===== src/rtl/csa_pkg.sv =====
// rtl/csa_pkg.sv - shared state type and sizing helpers for the carry-save resolver
//
// Purpose: types and elaboration helpers imported by csa_resolver.
//   state_t   : resolver FSM encoding (IDLE, ADD, DONE)
//   num_chunk : number of ChunkDw-wide slices in a DataDw word
//   dims_ok   : true when DataDw is a nonzero multiple of ChunkDw
package csa_pkg;

  typedef enum logic [1:0] {
    IDLE = 2'd0,
    ADD  = 2'd1,
    DONE = 2'd2
  } state_t;

  function automatic int num_chunk(input int data_dw, input int chunk_dw);
    // Guard the divide so a bad parameter set reaches the dims_ok check
    // instead of failing inside constant evaluation.
    return (chunk_dw > 0) ? (data_dw / chunk_dw) : 1;
  endfunction

  function automatic bit dims_ok(input int data_dw, input int chunk_dw);
    return (chunk_dw > 0) && (data_dw >= chunk_dw) && ((data_dw % chunk_dw) == 0);
  endfunction

endpackage


===== src/rtl/csa_chunk_adder.sv =====
// rtl/csa_chunk_adder.sv - combinational W-bit adder with carry in and carry out
//
// Ports:
//   a, b  in  W  addends
//   cin   in  1  carry in
//   s     out W  (a + b + cin) mod 2^W
//   cout  out 1  carry out of bit W-1
module csa_chunk_adder #(
  parameter int W = 4
) (
  input  logic [W-1:0] a,
  input  logic [W-1:0] b,
  input  logic         cin,
  output logic [W-1:0] s,
  output logic         cout
);

  assign {cout, s} = {1'b0, a} + {1'b0, b} + {{W{1'b0}}, cin};

endmodule


===== src/rtl/csa_resolver.sv =====
// rtl/csa_resolver.sv - resolves a carry-save pair into one binary word, ChunkDw bits per cycle
//
// Ports:
//   clk_i        in  1       clock
//   rst_ni       in  1       asynchronous active-low reset
//   in_valid_i   in  1       input pair valid
//   in_ready_o   out 1       block can accept an input pair (high in IDLE)
//   sum_i        in  DataDw  carry-save sum word
//   carry_i      in  DataDw  carry-save carry word, already left-shifted
//   out_valid_o  out 1       result valid (high in DONE)
//   out_ready_i  in  1       downstream accepts the result
//   result_o     out DataDw  (sum_i + carry_i) mod 2^DataDw
//   cout_o       out 1       carry out of bit DataDw-1
module csa_resolver #(
  parameter int DataDw  = 16,
  parameter int ChunkDw = 4
) (
  input  logic              clk_i,
  input  logic              rst_ni,
  input  logic              in_valid_i,
  output logic              in_ready_o,
  input  logic [DataDw-1:0] sum_i,
  input  logic [DataDw-1:0] carry_i,
  output logic              out_valid_o,
  input  logic              out_ready_i,
  output logic [DataDw-1:0] result_o,
  output logic              cout_o
);

  import csa_pkg::*;

  localparam int NumChunk = num_chunk(DataDw, ChunkDw);
  localparam int CntW     = (NumChunk > 1) ? $clog2(NumChunk) : 1;
  localparam logic [CntW-1:0] LastCnt = CntW'(NumChunk - 1);

  if (!dims_ok(DataDw, ChunkDw)) begin : g_bad_dims
    $error("csa_resolver: DataDw must be a nonzero multiple of ChunkDw");
  end

  state_t state_q, state_d;

  logic [DataDw-1:0]  sum_q;
  logic [DataDw-1:0]  carry_q;
  logic [DataDw-1:0]  result_q;
  logic               cout_q;
  logic [CntW-1:0]    cnt_q;
  logic               cbit_q;

  logic [31:0]        base;
  logic [ChunkDw-1:0] chunk_a;
  logic [ChunkDw-1:0] chunk_b;
  logic [ChunkDw-1:0] chunk_s;
  logic               chunk_cout;

  // Bit offset of the slice being resolved this cycle.
  assign base    = 32'(cnt_q) * 32'(ChunkDw);
  assign chunk_a = sum_q[base +: ChunkDw];
  assign chunk_b = carry_q[base +: ChunkDw];

  csa_chunk_adder #(
    .W(ChunkDw)
  ) u_chunk_adder (
    .a   (chunk_a),
    .b   (chunk_b),
    .cin (cbit_q),
    .s   (chunk_s),
    .cout(chunk_cout)
  );

  always_ff @(posedge clk_i or negedge rst_ni) begin
    if (!rst_ni) begin
      state_q <= IDLE;
    end else begin
      state_q <= state_d;
    end
  end

  always_comb begin
    state_d     = state_q;
    in_ready_o  = 1'b0;
    out_valid_o = 1'b0;
    case (state_q)
      IDLE: begin
        in_ready_o = 1'b1;
        if (in_valid_i) begin
          state_d = ADD;
        end
      end
      ADD: begin
        if (cnt_q == LastCnt) begin
          state_d = DONE;
        end
      end
      DONE: begin
        out_valid_o = 1'b1;
        if (out_ready_i) begin
          state_d = IDLE;
        end
      end
      default: begin
        state_d = IDLE;
      end
    endcase
  end

  always_ff @(posedge clk_i or negedge rst_ni) begin
    if (!rst_ni) begin
      sum_q    <= '0;
      carry_q  <= '0;
      result_q <= '0;
      cout_q   <= 1'b0;
      cnt_q    <= '0;
      cbit_q   <= 1'b0;
    end else begin
      case (state_q)
        IDLE: begin
          if (in_valid_i) begin
            sum_q    <= sum_i;
            carry_q  <= carry_i;
            result_q <= '0;
            cout_q   <= 1'b0;
            cnt_q    <= '0;
            cbit_q   <= 1'b0;
          end
        end
        ADD: begin
          result_q[base +: ChunkDw] <= chunk_s;
          cbit_q                    <= chunk_cout;
          // The counter parks on the last slice so a single-slice build
          // never needs a value wider than its one bit.
          if (cnt_q == LastCnt) begin
            cout_q <= chunk_cout;
          end else begin
            cnt_q <= cnt_q + 1'b1;
          end
        end
        default: begin
        end
      endcase
    end
  end

  assign result_o = result_q;
  assign cout_o   = cout_q;

endmodule


===== config.mk =====
export PLATFORM = ihp-sg13g2
export DESIGN_NAME = csa_resolver
export DESIGN_NICKNAME = d
export VERILOG_FILES = /design/src/rtl/csa_pkg.sv /design/src/rtl/csa_chunk_adder.sv /design/src/rtl/csa_resolver.sv
export SDC_FILE = /design/constraint.sdc
export NUM_CORES = 1
export LEC_CHECK = 0
export ABC_CLOCK_PERIOD_IN_PS = 1500
export BUFFER_PORTS_ARGS = -buffer_cell sg13g2_buf_2
export CAP_MARGIN = 20
export CORE_UTILIZATION = 35
export DETAILED_ROUTE_END_ITERATION = 8
export SYNTH_ARGS = -nofsm -noshare
export SYNTH_HDL_FRONTEND = slang
export SYNTH_HIERARCHICAL = 1
export SYNTH_SLANG_ARGS = --single-unit
export TNS_END_PERCENT = 30

===== constraint.sdc =====
create_clock -name clk_i -period 1.5 [get_ports clk_i]
set_clock_uncertainty 0.15 [all_clocks]
set_input_delay 0.3 -clock clk_i [delete_from_list [all_inputs] [get_ports clk_i]]
set_output_delay 0.3 -clock clk_i [all_outputs]
set_load 0.01 [all_outputs]

==> results by stage, run 1 <==
Die:
- The row count is 30.
- The die extent in x is 151 um.
- 55 I/O pins were placed.
- The vertical die dimension is 151 um.
- The total area inside the core boundary comes to 13,100 um2.
- For this configuration, the core starts out at a cell density of 0.360.
- The number of well taps is 0.
- The die covers 22,800 um2.

Clock tree:
- Clock-pin slew was measured on the worst setup and hold paths at 50 ps.
- The number of buffers on the longest clock path is 2.
- The clock tree from TritonCTS is done.
- The number of clock buffers inserted by TritonCTS is 9.
- The clock tree synthesis step divided the H-tree into 3 levels.
- The tree is rooted in a buf_4.
- The clock sink count is 54.
- The clock latency at the later pin of the worst-skew pair is 240 ps.

Route:
- For this run, the detailed router's first-pass iteration total came to 4.
- The average via count per standard cell is 5.90.
- The wire length on Metal2 is 4.04 mm.
- Summed over all nets, wire length on Metal4 after detailed routing comes to 15 um.
- The routed via count is 1,805.
- Wires add up to 8.20 mm.
- The Metal3 wirelength from detailed routing is 4.14 mm.
- The first routing iteration left 85 violations.
- The DRC violations left is 0.
- In this run the remaining antenna-violating nets after routing total 0.
- Dividing the detail-routed wire length by the instance count gives 26.8 um.

Setup path:
- The family with the most delay on the worst path is compound AO/OA/AOI/OAI gates.
- The sort of element at the start of the critical path is a flip-flop.
- The cell with the largest stage delay on the worst path is mux4_1.
- Of all nets on the critical path, the largest fanout is 7.
- For the worst setup path, the data arrival time is 1460 ps.
- Traced cell by cell, the critical path runs through buf_8, mux4_1, a22oi_1, inv_1, o21ai_1, xnor2_1, buf_2, nand3_1, o21ai_1.
- The critical path starts at cnt_q[0].
- The sort of element at the end of the critical path is a flip-flop.
- The critical path required time is 1470 ps.
- The critical path is of the reg2reg type.
- The startpoint identified for the worst register-to-register timing path is cnt_q[0].
- The minimum setup slack among reg-to-reg paths is 10 ps.
- The most critical setup path has its endpoint at result_o[7].
- The critical path contains buffers and inverters numbering 3 combined.
- The worst register-to-register path has a depth of 9.
- On the worst path, the slowest cell contributes a delay of 260 ps.
- The capture instance of the worst register-to-register path is result_o[7].
- The most numerous cell type found on the critical path is o21ai_1.
- Counting buffers and inverters, the worst setup path is 9 cells deep.

Timing:
- The share of the cycle needed by the critical path after routing is 0.993.
- On the final layout, the worst hold slack is 95.5 ps.
- At the pin with the least slew margin, the transition time is 261 ps.
- The minimum clock period is 1490 ps.
- The fmax is 0.671 GHz.
- Setup repair after global routing could not meet its margin everywhere.
- Setup violations remaining at the end of the flow were counted as 0.
- The max-fanout violation count is 0.
- The number of max-slew violations in the final report is 0.
- The number of failing hold endpoints at the final stage is 0.
- The post-route setup TNS is 0 ps.
- Measured against its own limit, the worst slew margin works out to 0.896.

GRT:
- The global-route wire length before repair is 12.7 mm.
- The sum of overflow across all layers after global routing is 0.
- The maximum number of pins on one net before global-route repair is 9.
- The global-route total usage across every layer is 0.0508.
- The number of antenna violations at the first check in global routing came to 0.
- The number of global-route vias before repair came to 2,048.

Placement:
- The post-detailed-placement half-perimeter wirelength is 6.52 mm.
- The congestion estimate from routability-driven global placement came to 0.504.
- The cell count after placement is 288.
- Port buffering added 54 buffers.

Cells and area:
- The final cell count without fillers is 306.
- The fraction of final layout cells sized beyond drive strength 1 is 0.288.
- After the last flow step, the layout net total stands at 342.
- The top cell types in the final layout, fill and taps aside, are buf_2 (62), dfrbpq_1 (53), mux2_1 (37), o21ai_1 (28), buf_1 (28).
- The share of the core filled with cells in the final layout is 0.430.
- The filler cells instantiated in the layout total 783.
- The synthesis-to-layout area growth is 19.6%.
- The most frequent standard cell in the layout excluding fill and tap cells is buf_2.
- The number of antenna diodes in the final layout is 0.

Logic synthesis:
- The fraction of synthesized cell area taken by the top area cell type is 0.563.
- During synthesis, Yosys emitted a total of 4 warnings.
- In the synthesized netlist, the number of instances is 209.
- In this run, synthesis produced a sequential element count of 54.
- The summed instance area of the synthesized netlist is 4700 um2.
- The sequential cell area fraction in the yosys report is 0.563.
- The distinct cell type count after synthesis is 25.
- The biggest area contributor in the post-synthesis netlist is dfrbpq_1.
- The mean instance size in the synthesized netlist is 22.5 um2.
- Sorting the synthesized cells by area gives the leading types as dfrbpq_1 (56%), mux2_1 (14%), mux4_1 (6.5%), o21ai_1 (5.4%), nand3_1 (2.3%).
- The synthesized net count is 245.

Run:
- Across the run, the number of max-cap violations was 0.

Status:
- The run finished with clean final reports.

Worst hold path:
- The path type of the worst min-delay path is in2reg.
[worst min-delay path by stage]
stage | start | slack [ps] | endpoint | depth (start not counted)
6_report | carry_i[8] | 100 | carry_q[8] | 2
5_1_grt | sum_i[3] | 70 | sum_q[3] | 2
4_1_cts | carry_i[8] | 90 | carry_q[8] | 2
3_5_place_dp | result_o[9] | 140 | result_o[9] | 2
3_3_place_gp | result_o[13] | 140 | result_o[13] | 2
2_1_floorplan | carry_q[10] | 150 | carry_q[10] | 1
[logic make-up (layout without fill, tap and decap cells)]
| group | Yosys count | count (layout) | synth area share |
|---|---|---|---|
| DFF | 54 | 54 | 0.563 |
| AOI/OAI and AO/OA | 38 | 38 | 0.0749 |
| buffers and inverters | 20 | 117 | 0.0444 |
| and+or+nand+nor | 44 | 44 | 0.0850 |
| xor gates and xnor gates | 8 | 8 | 0.0247 |
| muxes | 45 | 45 | 0.208 |
[layout make-up]
cell class | count | area (um2) | area share
flip-flops and latches | 54 | 2650 | 0.471
multi-input cells | 135 | 1850 | 0.329
repair buffers | 98 | 936 | 0.167
clock buffers | 9 | 131 | 0.0233
inverters | 8 | 43.5 | 0.00775
clock inverters | 2 | 10.9 | 0.00194
[per-stage QoR]
stage	area (um2)	setup slack, ps
2_1_floorplan	4700	33.5
3_3_place_gp	5420	11.8
3_5_place_dp	5420	-28.3
4_1_cts	5560	12.8
5_1_grt	5620	-103
6_report	5620	10.5
[metal layers]
| metal | vias up | global-route usage | part of all wire |
|---|---|---|---|
| Metal5 | - | 0 | 0 |
| Metal2 | 815 | 0.113 | 0.49 |
| Metal1 | 984 | - | - |
| Metal4 | 0 | 0 | 0.0018 |
| Metal3 | 6 | 0.0919 | 0.51 |
[timing repair]
| action | CTS | global route |
|---|---|---|
| setup buffers | 0 | 7 |
| endpoints found under the setup margin | 4 | 14 |
| pin swaps | 1 | 6 |
| hold buffers | 0 | 0 |
| resized for setup | 1 | 2 |
[cells in the mapped netlist (all sizes together)]
library cell and instances:
a21oi 9, a22oi 1, and2 4, buf 12
dfrbpq 54, inv 8, mux2 37, mux4 8
nand2 4, nand2b 4, nand3 12, nor2 11
nor2b 4, nor3 3, o21ai 28, or2 2
xnor2 6, xor2 2
[flip-flops by register name, summed over array words and instances (netlist names)]
register / count
carry_q: 16
cbit_q: 1
cnt_q: 2
cout_o: 1
result_o: 16
state_q: 2
sum_q: 16
Power of run 1 is not shown: default switching activity piles up to over one toggle a cycle in this logic, so the estimate is an artifact.
==> inputs of run 2 (changes only) <==
--- a/config.mk
+++ b/config.mk
@@ -5,13 +5,11 @@
 export SDC_FILE = /design/constraint.sdc
 export NUM_CORES = 1
 export LEC_CHECK = 0
-export ABC_CLOCK_PERIOD_IN_PS = 1500
 export BUFFER_PORTS_ARGS = -buffer_cell sg13g2_buf_2
 export CAP_MARGIN = 20
 export CORE_UTILIZATION = 35
 export DETAILED_ROUTE_END_ITERATION = 8
 export SYNTH_ARGS = -nofsm -noshare
 export SYNTH_HDL_FRONTEND = slang
-export SYNTH_HIERARCHICAL = 1
 export SYNTH_SLANG_ARGS = --single-unit
 export TNS_END_PERCENT = 30
==> run 2 against run 1 <==
The run now ends with negative setup slack unresolved. Sequential cell count did not move. Synthesized cell count down 3.8%. Routed wire length decreased by 3.8%. Hold slack improved by 6.3 ps. Utilization is 0.26 points higher. Highest routed layer is now Metal5. Cell area down 4.4%.
==> results by stage, run 2 <==
Status:
- The run finished, with violations left.
- The checks that failed: negative setup slack.

Timing:
- The number of endpoints failing setup at the final stage was 6 (+6).
- The remaining max-slew budget at the tightest pin is 0.892 (-0.00345).
- Setup repair after global routing could not meet its margin everywhere.
- The post-route worst setup slack was -15.8 ps (-26.3 ps).
- The minimum clock period was 1520 ps (+26.3 ps).
- The pin slew with the least headroom to its limit was 270 ps (+8.66 ps).
- The number of failing hold endpoints at the final stage is 0 (unchanged).
- The number of max-slew violations in the final report is 0 (unchanged).
- The share of the cycle needed by the critical path after routing came to 1.01 (+0.0175).
- The post-route setup TNS is -59.4 ps (-59.4 ps).
- The max-fanout violation count is 0 (unchanged).
- The fmax is 0.660 GHz (-1.7%).
- The final hold slack is 102 ps (+6.25 ps).

Logic synthesis:
- The dominant cell type by area after synthesis is dfrbpq_1.
- The sequential cell area fraction in the yosys report is 0.583 (+0.0196).
- The most frequent cell after synthesis is dfrbpq_1.
- Sorting the synthesized cells by how often they occur yields dfrbpq_1 (54), mux2_1 (32), o21ai_1 (24).
- The fraction of synthesized cell area taken by the top area cell type is 0.583 (+0.0196).
- By area the synthesized netlist is led by dfrbpq_1 (58%), mux2_1 (13%), mux4_1 (6.7%), o21ai_1 (4.8%), nand3_1 (2.4%).
- The total number of yosys warnings was 1 (-3).
- The distinct cell type count after synthesis came to 23 (-8.0%).
- The synthesis-stage register bit count was 54 (unchanged).
- By area, the combinational part of the netlist is dominated by multiplexers.
- The area fraction in compound gates after synthesis is 0.0779 (+0.00299).
- The parity-gate share of the synthesized area counting xor and xnor cells came to 0.0256 (+0.000860).
- The synthesized net count was 237 (-3.3%).
- The post-synthesis share of cell area spent on and, or, nand and nor gates came to 0.0855 (+0.000558).
- The summed instance area of the synthesized netlist was 4540 um2 (-3.4%).
- The most common flop cell mapped by yosys is dfrbpq_1.
- The gate count of the mapped netlist is 201 (-3.8%).
- The mean instance size in the synthesized netlist is 22.6 um2 (+0.49%).
- The multiplexer fraction of the synthesized cell area is 0.195 (-0.0128).

Die:
- The initial core utilization was 0.366 (+0.00599).
- The number of well taps is 0 (unchanged).
- The total I/O pin count came to 55 (unchanged).
- The die extent in x is 149 um (-1.3%).
- The vertical die dimension is 149 um (-1.3%).
- The overall die area is 22,200 um2 (-2.6%).
- The area inside the core boundary is 12,400 um2 (-4.9%).
- The row count came to 29 (-3.3%).

Setup path:
- STA classifies the critical path startpoint as a flip-flop.
- The path depth of the worst reg2reg path was 6 (-3).
- The worst setup path is of the reg2reg kind.
- STA classifies the critical path endpoint as a flip-flop.
- The worst path arrival time is 1470 ps (about the same).
- The critical path required time is 1460 ps (about the same).
- The maximum fanout along the worst path is 6 (-1).

Placement:
- The post-detailed-placement half-perimeter wirelength is 6.23 mm (-4.5%).
- The total of buffers placed on input and output ports is 54 (unchanged).
- The cell count after placement came to 273 (-5.2%).
- The global placer's final weighted congestion came to 0.490 (-2.9%).
- The placed cell area came to 5170 um2 (-4.6%).

Clock tree:
- The post-CTS clock slew at the launch and capture registers of the worst setup and hold paths was 50 ps (about the same).
- The cell sitting at the root of the clock tree is a buf_4.
- The clock latency at the later pin of the worst-skew pair is 230 ps (about the same).
- The level count of the clock H-tree is 3 (unchanged).
- TritonCTS built the clock tree.
- The number of buffers on the longest clock path came to 2 (unchanged).
- The clock sink count was 54 (unchanged).
- The number of clock buffers inserted by TritonCTS came to 9 (unchanged).

GRT:
- The sum of overflow across all layers after global routing came to 0 (unchanged).
- The number of antenna violations at the first check in global routing is 0 (unchanged).
- The global-route Metal3 utilization was 0.0890 (-0.00287).
- The number of global-route vias before repair is 1,853 (-9.5%).
- The global-route wire length before repair is 12.1 mm (-4.5%).
- The global routing Metal2 resource utilization is 0.113 (-0.000521).
- The maximum number of pins on one net before global-route repair came to 9 (unchanged).
- The layer with the highest usage after global routing is Metal2.
- The global-route total usage across every layer was 0.0501 (-0.000700).
- The global routing usage on Metal4 is 0.00104 (+0.00104).

Cells and area:
- In the layout the commonest cells are buf_2 (59), dfrbpq_1 (53), mux2_1 (32), buf_1 (25), o21ai_1 (24).
- The final cell count without fillers is 291 (-4.9%).
- The number of antenna diodes was 0 (unchanged).
- The finished layout cell area was 5370 um2 (-4.4%).
- The synthesis-to-layout area growth is 18.3%.
- The most frequent standard cell in the layout excluding fill and tap cells is buf_2.
- The fraction of final layout cells sized beyond drive strength 1 was 0.261 (-0.0264).
- The total number of nets in the final design came to 327 (-4.4%).
- The fill cell instance count of the final layout is 745 (-4.9%).

Route:
- The wire length after detailed routing was 7.89 mm (-3.8%).
- The wire length per cell after detailed routing is 27.1 um (+1.1%).
- The average via count per standard cell came to 5.99 (+1.5%).
- The number of violations reported at the end of detailed-routing iteration 0 came to 86 (+1.2%).
- The remaining antenna violation count after routing is 0 (unchanged).
- The iteration count of the initial detailed-routing pass is 4 (unchanged).
- The routed via count is 1,743 (-3.4%).
- The DRC violations left is 0 (unchanged).

Worst hold path:
- The cell count of the worst hold path is 2 (unchanged).
- The path class of the tightest hold or removal check is in2reg.

Run:
- The count of maximum capacitance violations came to 0 (unchanged).
-- run 2: per-stage QoR --
step,setup slack [ps],utilization
after floorplan,74.5,-
after CTS,4.24,0.429
after global placement,-63.0,0.416
after global routing,-107,0.433
final,-15.8,0.433
after detailed placement,-102,0.416
-- run 2: cell families (layout without fill, tap and decap cells) --
group	count (synthesis)	count (layout)
AO/OA/AOI/OAI	37	37
XOR/XNOR	8	8
buffers and inverters	16	106
flip-flops	54	54
multiplexers	40	40
AND/OR/NAND/NOR	46	46
-- run 2: critical path: stages, from the launching register on --
cell and delay [ps]:
dfrbpq_2 260, mux4_1 290, o21ai_1 160, a21o_1 150, a221oi_1 90, xnor2_1 180, o21ai_1 110
-- run 2: path summary, 6_finish.rpt --
check / start / to / slack, ps
max: cnt_q[0] / result_o[7] / -20
min: sum_i[13] / sum_q[13] / 100
max reg2reg: cnt_q[0] / result_o[7] / -20
min reg2reg: result_o[9] / result_o[9] / 140
max in group asynchronous: rst_ni / result_o[4] / 730
min in group asynchronous: rst_ni / cout_o / 160
-- run 2: area by class of cell --
class	instances	area, um2	area share
Timing Repair Buffer	88	793	0.148
Inverter	7	41.7	0.00777
Sequential cell	54	2650	0.493
Clock inverter	2	10.9	0.00203
Clock buffer	9	131	0.0243
Multi-Input combinational cell	131	1750	0.326
-- run 2: routing by layer --
layer	wire length, um	vias to the layer above
Metal4	133	2
Metal5	2	-
Metal2	3780	771
Metal1	-	950
Metal3	3970	20
-- run 2: timing repair --
action,CTS,global route
pin swaps,4,11
resized for setup,1,4
endpoints found under the setup margin,15,16
setup buffers,3,4
hold endpoints to repair,0,0
hold buffers,0,0
Power of run 2 is left out for the same reason.
